$ cat src/rtl/pad_arb_pkg.sv
// Shared types and constants for the pad ownership arbiter.
package pad_arb_pkg;

  typedef enum logic [1:0] {
    IDLE   = 2'd0,
    GPIO   = 2'd1,
    PERIPH = 2'd2,
    TURN   = 2'd3
  } pad_state_e;

  // Turnaround counter width; covers TA_CYCLES up to 15.
  localparam int TA_CNT_W = 4;

  localparam logic OWNER_GPIO   = 1'b0;
  localparam logic OWNER_PERIPH = 1'b1;

  // Owner selection for a pad that nothing is driving: the peripheral
  // wins over GPIO, otherwise the pad stays released.
  function automatic pad_state_e idle_rule(input logic req, input logic gpio_oe);
    if (req) begin
      return PERIPH;
    end
    if (gpio_oe) begin
      return GPIO;
    end
    return IDLE;
  endfunction

endpackage

$ cat src/rtl/pad_arb_cell.sv
// One pad's ownership FSM, turnaround counter and registered pad drivers.
//
// state  | meaning
// IDLE   | nobody drives the pad, oeb=1
// GPIO   | GPIO block owns the pad
// PERIPH | alternate-function peripheral owns the pad
// TURN   | handover in progress, pad tri-stated for TA_CYCLES cycles
//
// TA_CYCLES must be in 1..15.
module pad_arb_cell
  import pad_arb_pkg::*;
#(
  parameter int TA_CYCLES = 2
) (
  input  logic clk_i,
  input  logic rst_ni,
  input  logic req,
  input  logic periph_out,
  input  logic gpio_oe,
  input  logic gpio_out,
  output logic pad_out,
  output logic pad_oeb,
  output logic owner,
  output logic busy
);

  localparam logic [TA_CNT_W-1:0] TA_LOAD = TA_CNT_W'(TA_CYCLES - 1);

  pad_state_e            state_q, state_d;
  logic                  tgt_q, tgt_d;
  logic [TA_CNT_W-1:0]   cnt_q, cnt_d;
  logic                  out_q, out_d;
  logic                  oeb_q, oeb_d;

  // State, turnaround bookkeeping and pad drivers, all reset asynchronously.
  always_ff @(posedge clk_i or negedge rst_ni) begin
    if (!rst_ni) begin
      state_q <= IDLE;
      tgt_q   <= OWNER_GPIO;
      cnt_q   <= '0;
      out_q   <= 1'b0;
      oeb_q   <= 1'b1;
    end else begin
      state_q <= state_d;
      tgt_q   <= tgt_d;
      cnt_q   <= cnt_d;
      out_q   <= out_d;
      oeb_q   <= oeb_d;
    end
  end

  // Next-state: owner changes always pass through TURN, which runs to completion.
  always_comb begin
    state_d = state_q;
    tgt_d   = tgt_q;
    cnt_d   = cnt_q;
    case (state_q)
      IDLE: begin
        state_d = idle_rule(req, gpio_oe);
      end
      GPIO: begin
        if (req) begin
          state_d = TURN;
          tgt_d   = OWNER_PERIPH;
          cnt_d   = TA_LOAD;
        end else if (!gpio_oe) begin
          state_d = IDLE;
        end
      end
      PERIPH: begin
        if (!req) begin
          if (gpio_oe) begin
            state_d = TURN;
            tgt_d   = OWNER_GPIO;
            cnt_d   = TA_LOAD;
          end else begin
            state_d = IDLE;
          end
        end
      end
      TURN: begin
        // Re-evaluate requests at expiry so a dropped request never lands
        // the pad in a stale owner.
        if (cnt_q == '0) begin
          state_d = idle_rule(req, gpio_oe);
        end else begin
          cnt_d = cnt_q - TA_CNT_W'(1);
        end
      end
      default: begin
        state_d = IDLE;
      end
    endcase
  end

  // Pad drive values derived from the next state, giving one cycle of latency.
  always_comb begin
    out_d = 1'b0;
    oeb_d = 1'b1;
    case (state_d)
      GPIO: begin
        oeb_d = ~gpio_oe;
        out_d = gpio_out;
      end
      PERIPH: begin
        oeb_d = 1'b0;
        out_d = periph_out;
      end
      default: begin
        out_d = 1'b0;
        oeb_d = 1'b1;
      end
    endcase
  end

  assign pad_out = out_q;
  assign pad_oeb = oeb_q;
  assign owner   = (state_q == PERIPH);
  assign busy    = (state_q == TURN);

  // A turnaround always heads towards the owner opposite the one it left.
  tgt_to_periph_a: assert property (@(posedge clk_i) disable iff (!rst_ni)
    (state_q == GPIO && state_d == TURN) |=> (tgt_q == OWNER_PERIPH));
  tgt_to_gpio_a: assert property (@(posedge clk_i) disable iff (!rst_ni)
    (state_q == PERIPH && state_d == TURN) |=> (tgt_q == OWNER_GPIO));

endmodule

$ cat src/rtl/pad_owner_arbiter.sv
// Per-pad ownership arbiter between alternate-function peripherals and GPIO.
// Every owner change tri-states the pad for TA_CYCLES cycles.
// Optional build macro PADARB_FORCE_GPIO_EN adds a config mask that forces
// selected pads away from the peripheral.
module pad_owner_arbiter
  import pad_arb_pkg::*;
#(
  parameter int N_PADS    = 8,
  parameter int TA_CYCLES = 2
) (
  input  logic              clk_i,
  input  logic              rst_ni,
  input  logic [N_PADS-1:0] periph_req_i,
  input  logic [N_PADS-1:0] periph_out_i,
  input  logic [N_PADS-1:0] gpio_oe_i,
  input  logic [N_PADS-1:0] gpio_out_i,
  output logic [N_PADS-1:0] pad_out_o,
  output logic [N_PADS-1:0] pad_oeb_o,
  output logic [N_PADS-1:0] owner_o,
  output logic              busy_o
`ifdef PADARB_FORCE_GPIO_EN
  ,
  input  logic              cfg_we_i,
  input  logic [N_PADS-1:0] cfg_mask_i,
  output logic [N_PADS-1:0] force_mask_o
`endif
);

  logic [N_PADS-1:0] req_eff;
  logic [N_PADS-1:0] busy_bits;

`ifdef PADARB_FORCE_GPIO_EN
  logic [N_PADS-1:0] mask_q;

  // Force mask register; a set bit hides the peripheral request on that pad.
  always_ff @(posedge clk_i or negedge rst_ni) begin
    if (!rst_ni) begin
      mask_q <= '0;
    end else if (cfg_we_i) begin
      mask_q <= cfg_mask_i;
    end
  end

  assign req_eff      = periph_req_i & ~mask_q;
  assign force_mask_o = mask_q;
`else
  assign req_eff = periph_req_i;
`endif

  for (genvar k = 0; k < N_PADS; k++) begin : g_pad
    pad_arb_cell #(
      .TA_CYCLES (TA_CYCLES)
    ) u_cell (
      .clk_i      (clk_i),
      .rst_ni     (rst_ni),
      .req        (req_eff[k]),
      .periph_out (periph_out_i[k]),
      .gpio_oe    (gpio_oe_i[k]),
      .gpio_out   (gpio_out_i[k]),
      .pad_out    (pad_out_o[k]),
      .pad_oeb    (pad_oeb_o[k]),
      .owner      (owner_o[k]),
      .busy       (busy_bits[k])
    );
  end

  assign busy_o = |busy_bits;

endmodule

$ cat config.mk
export PLATFORM = asap7
export DESIGN_NAME = pad_owner_arbiter
export DESIGN_NICKNAME = d
export VERILOG_FILES = /design/src/rtl/pad_arb_pkg.sv /design/src/rtl/pad_arb_cell.sv /design/src/rtl/pad_owner_arbiter.sv
export SDC_FILE = /design/constraint.sdc
export NUM_CORES = 1
export LEC_CHECK = 0
export BUFFER_PORTS_ARGS = -buffer_cell BUFx2_ASAP7_75t_R
export CAP_MARGIN = 20
export CORE_MARGIN = 1
export CORE_UTILIZATION = 30
export CORNER = BC
export DETAILED_ROUTE_END_ITERATION = 6
export SLEW_MARGIN = 20
export SYNTH_ARGS = -nofsm -noshare
export SYNTH_HDL_FRONTEND = slang
export SYNTH_SLANG_ARGS = --single-unit
$ cat constraint.sdc
# times in ps, capacitances in fF
create_clock -name clk_i -period 180 [get_ports clk_i]
set_clock_uncertainty 20 [all_clocks]
set_input_delay 36 -clock clk_i [delete_from_list [all_inputs] [get_ports clk_i]]
set_output_delay 36 -clock clk_i [all_outputs]
set_load 1 [all_outputs]
==> results of run 1 <==
## worst reg2reg max path, stage by stage, from the launching register on
cell         delay (ps)
DFFASRHQNx1          46
BUFx3                18
BUFx3                13
OR2x2                17
AOI21x1              13
AOI211x1             25
AO221x1              27
## metal layers
metal | vias up | share of wire | GRT usage
M1 | 1642 | - | -
M5 | 0 | 0.039 | 0.02109
M3 | 160 | 0.51 | 0.1154
M4 | 46 | 0.072 | 0.01975
M2 | 2225 | 0.38 | 0.1102
M6 | 0 | 0 | 0
M7 | - | 0 | 0
## sequential cells by signal, summed over array words and instances, names as in the netlist
register,count
g_pad.u_cell.cnt_q,32
g_pad.u_cell.pad_oeb,8
g_pad.u_cell.pad_out,8
g_pad.u_cell.state_q,16
## cell usage after synthesis, drive strengths merged
master	count
OA21	28
AO211	3
AOI21	18
OR2	9
DFFASRHQN	64
AO32	5
AO21	9
OA211	6
BUF	26
AO221	4
NAND2	11
OAI21	8
AO22	5
AND2	19
OR3	31
INV	80
OAI22	2
AO33	1
AOI22	1
NOR3	1
OA22	1
TIEHI	1
AND4	9
AOI211	1
AND3	30
OR5	1
NOR2	19
OR4	3
## stage by stage
step                hold slack (ps)  TNS, ps  setup slack [ps]  power [mW]
floorplan                    -9.792   -8.523            -8.523       2.060
global placement              17.54   -18.49            -18.49       2.424
detailed placement            18.03   -19.05            -19.05       2.444
CTS                          0.5145   -237.6            -62.06       3.100
global route                 0.4185   -307.4            -66.96       3.234
finish                        2.656   -228.8            -59.60       3.116
## worst min-delay path by stage
| stage | endpoint | slack, ps | startpoint | depth (start not counted) |
|---|---|---|---|---|
| after detailed placement | g_pad[5].u_cell.cnt_q[3] | 18 | g_pad[5].u_cell.cnt_q[3] | 1 |
| after CTS | g_pad[4].u_cell.state_q[1] | 0.5 | periph_req_i[4] | 3 |
| after global routing | g_pad[7].u_cell.state_q[1] | 0.4 | gpio_oe_i[7] | 3 |
| after floorplan | g_pad[0].u_cell.pad_oeb | -10 | rst_ni | 0 |
| final | g_pad[7].u_cell.state_q[1] | 3 | gpio_oe_i[7] | 3 |
| after global placement | g_pad[5].u_cell.cnt_q[3] | 18 | g_pad[5].u_cell.cnt_q[3] | 1 |
## cell families (layout without fill, tap and decap cells)
group / after synthesis / after routing / share of synthesized area
AO/OA/AOI/OAI: 92 / 92 / 0.2050
other: 1 / 64 / 0.0008301
flip-flops: 64 / 64 / 0.4604
buffers and inverters: 106 / 249 / 0.1032
AND/OR/NAND/NOR: 133 / 133 / 0.2305
## final cells by class
cell class	instances	area, µm²
Inverter	80	3.747
Timing Repair Buffer	153	12.55
Sequential cell	64	24.26
Multi-Input combinational cell	225	23.37
Tie cell	64	2.799
Fill cell	872	99.06
Clock buffer	16	2.172
Tap cell	96	2.799
## what timing repair did
item,CTS,global route
hold buffers,31,1
hold endpoints to repair,84,1
gates resized for setup,32,7
endpoints found under the setup margin,9,25
pin swaps,8,7
setup buffers,17,3
## report_power, final
group / internal [mW] / switching (mW) / total (mW)
sequential: 0.740 / 0.108 / 0.849
clock: 0.306 / 0.186 / 0.492
combinational: 0.921 / 0.854 / 1.78
==> results.cfg, run 1 <==
[setup_path]
worst_r2r_endpoint = g_pad[3].u_cell.cnt_q[1]
crit_cells = 4
crit_path_end_kind = output pin
reg2reg_depth = 6
critical_path.max_fanout = 4
endpoint = busy_o
worstPathRequired_ps = 124
worstSetupPathType = flip-flop to output pin
r2r_slack_ps = -11
critPathArrivalTime_ps = 184
regToRegStartpoint = g_pad[3].u_cell.state_q[1]
cp-startpoint = g_pad[3].u_cell.state_q[0]
critPathMaxStageDelay_ps = 45
slowest_stage = DFFASRHQNx1
cp.buffers_inverters = 1
path_cells = NOR2x1, OR4x1, OR5x1, BUFx3
start_kind = flip-flop
cpLargestDelayFamily = simple AND/OR/NAND/NOR gates

[layout]
antenna_cells = 0
final_layout_size_suffix_gt1_frac = 0.4336
nets = 631
finish.utilization = 0.4199
syn_to_final_growth_pct = 36.08
final_area_um2 = 71.70
final_common_cell = BUFx2
fin_cells = 698
final_cell_mix = 83 x BUFx2, 68 x INVx1, 66 x BUFx3, 64 x DFFASRHQNx1, 64 x TIEHIx1

[sta]
layout_setup_ws_ps = -59.60
worst_slew_margin_rel = 0.8630
maxSlewViolCount = 0
rsz0062_at_grt = yes
finalCriticalPeriod_ps = 239.6
setup_viol = 13
clock.fmax_mhz = 4174
timing.final.crit_share = 1.331
worst_pin_slew_ps = 43.83
hold_violations = 0

[route]
wirelength_m2_um = 371
wl_m3_um = 507
drt_first_iter_violations = 54
drt-vias-per-instance = 5.835
wl_per_cell_um = 1.417
drt_wl_total_um = 989
dr_wl_m4_um = 71
drc_errors = 0
first_pass_iters = 4
postRouteAntennaNets = 0
vias = 4073

[place]
placed_cells = 632
portBuffers = 58
dpl.hpwl_um = 778.6
placed_area_um2 = 64.60
place_congestion = 0.5500

[floorplanning]
rows = 48
dieArea_um2 = 232.6
core_area_um2 = 170.8
start_util = 0.3086
die_w_um = 15.25
die_h_um = 15.25
ios = 59

[run_status]
status = complete, but fails checks
failed_checks = negative setup slack

[logic_synthesis]
synth_cell_types = 34
ys_warn_count = 1
yosysTopAreaCell = DFFASRHQNx1
netlist_area_um2 = 52.69
synth_seq_cells = 64
synth.top_cell.area_share = 0.4604
yosysSeqAreaShare = 0.4604
synthCells = 396
syn_area_per_cell_um2 = 0.1331
synthTopCellsByArea = DFFASRHQNx1 46%, INVx1 6.6%, OA21x2 5.4%

[clock_network]
cts_max_level = 3
clock-root-buffer = BUFx4
cts_tree = done
cts_made_buffers = 9
path_clk_slew_ps = 15
cts.path.max_buffers = 2
cts_sinks = 64
worstSkewPairLatency_ps = 46

[power_and_ir_drop]
total_leakage_power_nw = 37.74
power_density_mw_per_mm2 = 43460
vdd_drop_max_mv = 7.590

[hold_path]
min_path_type = input port to flip-flop

[global_routing]
grt_overflow_total = 0
track_usage = 0.05471
grt_max_degree = 27
grt_pass1_vias = 4039
grt_pass1_wl_um = 1670

[flow_run]
cap_violations = 0
Note: power is estimated with default switching activity, not from simulation.
==> run 2, diff against run 1 <==
- clock period: 180 -> 300 ps (I/O delays scaled with it)
==> results.cfg, run 2 (synthesis results as in run 1) <==
[run_status]
status = finished clean

[setup_path]
worst_r2r_endpoint = g_pad[3].u_cell.cnt_q[1]
slowest_stage = DFFASRHQNx1
reg2reg_depth = 4
critPathMaxStageDelay_ps = 52
regToRegStartpoint = g_pad[3].u_cell.cnt_q[0]
critical_path.max_fanout = 5
r2r_slack_ps = 107
worstSetupPathType = flip-flop to output pin
crit_path_end_kind = output pin
worstPathRequired_ps = 220
start_kind = flip-flop
critPathArrivalTime_ps = 208
path_cells = OR2x2, INVx1, OR4x1, OR5x1, BUFx2

[power_and_ir_drop]
total_leakage_power_nw = 30.41
totalPowerFinal_mw = 1.599
power_density_mw_per_mm2 = 25310
vdd_drop_max_mv = 5.019

[clock_network]
path_clk_slew_ps = 15
cts.path.max_buffers = 2
clock-root-buffer = BUFx4
cts_setup_buffers = 0
cts_made_buffers = 9
cts_resized = 0
cts_hold_buf = 0
cts_max_level = 3
worstSkewPairLatency_ps = 46
cts_tree = done
cts_sinks = 64

[layout]
syn_to_final_growth_pct = 19.87
nets = 543
top_register = g_pad.u_cell.cnt_q
final_area_um2 = 63.16
final_cell_mix = 79 x INVx1, 64 x DFFASRHQNx1, 64 x TIEHIx1, 59 x BUFx2, 30 x AND3x1
antenna_cells = 0
largest_reg_flops = 32
top_regs = g_pad.u_cell.cnt_q (32), g_pad.u_cell.state_q (16)
final_layout_size_suffix_gt1_frac = 0.3016
final_common_cell = INVx1
finish.utilization = 0.3699

[sta]
finalCriticalPeriod_ps = 287.7
maxSlewViolCount = 0
worst_slew_margin_rel = 0.6064
hold_violations = 0
clock.fmax_mhz = 3475
setup_viol = 0
rsz0062_at_grt = no
tns_ps = 0
worst_pin_slew_ps = 125.9
layout_setup_ws_ps = 12.26
timing.final.crit_share = 0.9591

[place]
dpl.hpwl_um = 716.7
place_ws_ps = 56.62
place_congestion = 0.5422
placed_area_um2 = 60.99
portBuffers = 58

[global_routing]
grt_overflow_total = 0
grtUsagem3 = 0.1053
m4_usage = 0.02765
gr-usage-m2 = 0.1034
grt_pass1_vias = 3614
grt_pass1_wl_um = 1566
busiest_layer = M3
grt_max_degree = 34
track_usage = 0.05167

[route]
drt_first_iter_violations = 81
drc_errors = 0
postRouteAntennaNets = 0
vias = 3701
dr_wl_m4_um = 73
first_pass_iters = 2
drt_wl_total_um = 931
wl_per_cell_um = 1.526
wirelength_m2_um = 357
wl_m3_um = 466
drt-vias-per-instance = 6.067

[floorplanning]
ios = 59
dieArea_um2 = 232.6
core_area_um2 = 170.8
start_util = 0.3086
die_w_um = 15.25
die_h_um = 15.25
rows = 48

[hold_path]
min_to = g_pad[5].u_cell.pad_oeb
min_path_type = input port to flip-flop
min_from = periph_req_i[5]
min_path_cells = 2

[flow_run]
cap_violations = 0
==> run 2: cell types whose count changed in the layout (fill, tap and decap cells not counted), moves of 6 or more <==
cell    change
BUFx3      -59
INVx2       -7
BUFx6f      -6
BUFx2      -24
INVx1      +11
==> run 2: report_power, final <==
part / total, mW / internal [mW] / switching (mW) / leakage, nW
Combinational: 0.758 / 0.368 / 0.390 / 21.5
Clock: 0.271 / 0.159 / 0.112 / 1.61
Sequential: 0.570 / 0.445 / 0.125 / 7.26
Total: 1.60 / 0.972 / 0.627 / 30.4
==> run 2: cell type report <==
cell class,instances,area [µm²]
tap,96,2.799
clock inverter,1,0.07290
sequential,64,24.26
timing repair buffer,65,4.841
inverter,80,3.514
tie,64,2.799
fill,844,107.6
multi-input combinational,225,22.95
clock buffer,15,1.925
==> run 2: critical path: cells and delay by family, from the launching register on <==
kind	cells	cell delay, ps
simple gates	3	86
flops	1	52
buf+inv	2	22
==> run 2: worst max path at each step <==
stage | start | slack, ps | to | depth (start not counted)
finish | g_pad[4].u_cell.state_q[0] | 12 | busy_o | 5
global route | g_pad[4].u_cell.state_q[0] | 4 | busy_o | 5
CTS | g_pad[4].u_cell.state_q[0] | 4 | busy_o | 5
detailed placement | g_pad[4].u_cell.state_q[0] | 57 | busy_o | 5
global placement | g_pad[4].u_cell.state_q[0] | 59 | busy_o | 5
floorplan | g_pad[4].u_cell.state_q[0] | 83 | busy_o | 4
==> run 2: stage by stage <==
stage                     hold slack (ps)  std cells
after floorplan                     14.21        459
after global placement              17.36        592
after detailed placement            18.22        592
after CTS                          0.7294        608
after global routing              0.04775        610
final                               2.432        610
==> run 2: metal layers <==
metal | vias up | share of wire
M7 | - | 0
M6 | 0 | 0
M5 | 0 | 0.037
M4 | 44 | 0.078
M3 | 139 | 0.50
M2 | 2052 | 0.38
M1 | 1466 | -
==> run 3, diff against run 2 <==
- SLEW_MARGIN: 20 -> 30
- clock period: 300 -> 340 ps (I/O delays scaled with it)
==> results.cfg, run 3 (synthesis results as in run 1) <==
[run_status]
status = finished clean

[route]
drt_wl_total_um = 931
first_pass_iters = 2
drt-vias-per-instance = 6.134
drc_errors = 0
drt_first_iter_violations = 102
wl_per_cell_um = 1.544
vias = 3699
postRouteAntennaNets = 0

[sta]
holdWs_ps = 11.69
worst_slew_margin_rel = 0.5529
tns_ps = 0
finalCriticalPeriod_ps = 309.1
timing.final.crit_share = 0.9093
hold_violations = 0
rsz0062_at_grt = no
layout_setup_ws_ps = 30.85
worst_pin_slew_ps = 143.1
setup_viol = 0
maxSlewViolCount = 0
clock.fmax_mhz = 3235

[power_and_ir_drop]
total_leakage_power_nw = 29.80
power_density_mw_per_mm2 = 21990
p_clk_frac = 0.155
vdd_drop_max_mv = 3.264
power.internal_mw = 0.8186
power_frac_comb = 0.470
power_switching_mw = 0.5532
power.share.sequential = 0.375
switching_share = 0.4033

[clock_network]
path_clk_slew_ps = 16
cts.path.max_buffers = 2
cts_resized = 0
cts_hold_buf = 0
worstSkewPairLatency_ps = 46
cts_made_buffers = 9
clock-root-buffer = BUFx4
cts_setup_buffers = 0
cts_max_level = 3
cts_tree = done
cts_sinks = 64

[setup_path]
crit_path_end_kind = output pin
start_kind = flip-flop
critPathArrivalTime_ps = 221
critical_path.max_fanout = 8
worstPathRequired_ps = 252
worstSetupPathType = flip-flop to output pin

[floorplanning]
core_area_um2 = 170.8
die_w_um = 15.25
start_util = 0.3086
die_h_um = 15.25
ios = 59
dieArea_um2 = 232.6
rows = 48

[layout]
nets = 538
antenna_cells = 0
nFillCells = 851
fin_cells = 603
largest_reg_flops = 32
final_cell_mix = 79 x INVx1, 64 x DFFASRHQNx1, 64 x TIEHIx1, 58 x BUFx2, 30 x AND3x1
syn_to_final_growth_pct = 18.40
top_register = g_pad.u_cell.cnt_q
top_regs = g_pad.u_cell.cnt_q (32), g_pad.u_cell.state_q (16)
final_layout_size_suffix_gt1_frac = 0.2919
final_common_cell = INVx1
finish.utilization = 0.3654

[place]
dpl.hpwl_um = 720.5
portBuffers = 58
place_ws_ps = 79.51
place_congestion = 0.5388
placed_cells = 589

[hold_path]
min_path_type = input port to flip-flop

[global_routing]
grt_pass1_vias = 3547
grt_pass1_wl_um = 1552
track_usage = 0.05151
grt_max_degree = 40
grt_overflow_total = 0

[flow_run]
cap_violations = 0
run 3: cell types whose count changed in the layout (fill, tap and decap cells not counted), sizes merged:
cell | previous run | this run
BUF | 80 | 72
INV | 81 | 82
run 3: power groups by stage:
stage               clock network [mW]  logic, mW  registers, mW
floorplan                            0      0.594          0.497
global placement                     0      0.641          0.518
detailed placement                   0      0.648          0.521
CTS                              0.218      0.649          0.514
global route                     0.227      0.682          0.524
finish                           0.213      0.645          0.514
run 3: final cells by class:
type	count	area, µm²	share of cell area
tie cells	64	2.799	0.04487
inverters	80	3.514	0.05632
clock buffers	12	1.502	0.02407
clock inverters	2	0.1604	0.002571
multi-input cells	225	22.95	0.3678
repair buffers	60	4.403	0.07058
flip-flops and latches	64	24.26	0.3889
well taps	96	2.799	0.04487
run 3: path summary, 6_finish.rpt:
kind                                       startpoint                       end  slack [ps]  cells past startpoint
setup reg to reg             g_pad[3].u_cell.cnt_q[0]  g_pad[3].u_cell.cnt_q[1]         148                      4
min in group asynchronous                      rst_ni   g_pad[5].u_cell.pad_out          27                      1
max in group asynchronous                      rst_ni  g_pad[1].u_cell.cnt_q[3]         201                      2
hold reg to reg              g_pad[5].u_cell.cnt_q[3]  g_pad[5].u_cell.cnt_q[3]          18                      1
hold / removal                        periph_req_i[5]   g_pad[5].u_cell.pad_oeb          12                      2
setup / recovery           g_pad[5].u_cell.state_q[1]                    busy_o          31                      4
run 3: worst max-delay path: stages (launching register included):
cell and delay [ps]:
DFFASRHQNx1 66, NOR2x1 28, OR4x1 30, OR5x1 33
BUFx2 16
run 3: per-stage QoR:
step | power (mW) | cell area, µm²
detailed placement | 1.169 | 60.73
finish | 1.372 | 62.39
global route | 1.433 | 62.39
CTS | 1.382 | 62.39
global placement | 1.159 | 60.73
floorplan | 1.091 | 55.45
run 3: routing by layer:
metal  routed length, µm  share of wire  up-vias  global-route usage
M5                    43          0.046        0             0.02538
M4                    81          0.087       47             0.01907
M6                     0              0        0                   0
M3                   451           0.48      184              0.1003
M1                     -              -     1454                   -
M7                     0              0        -                   0
M2                   355           0.38     2014              0.1083
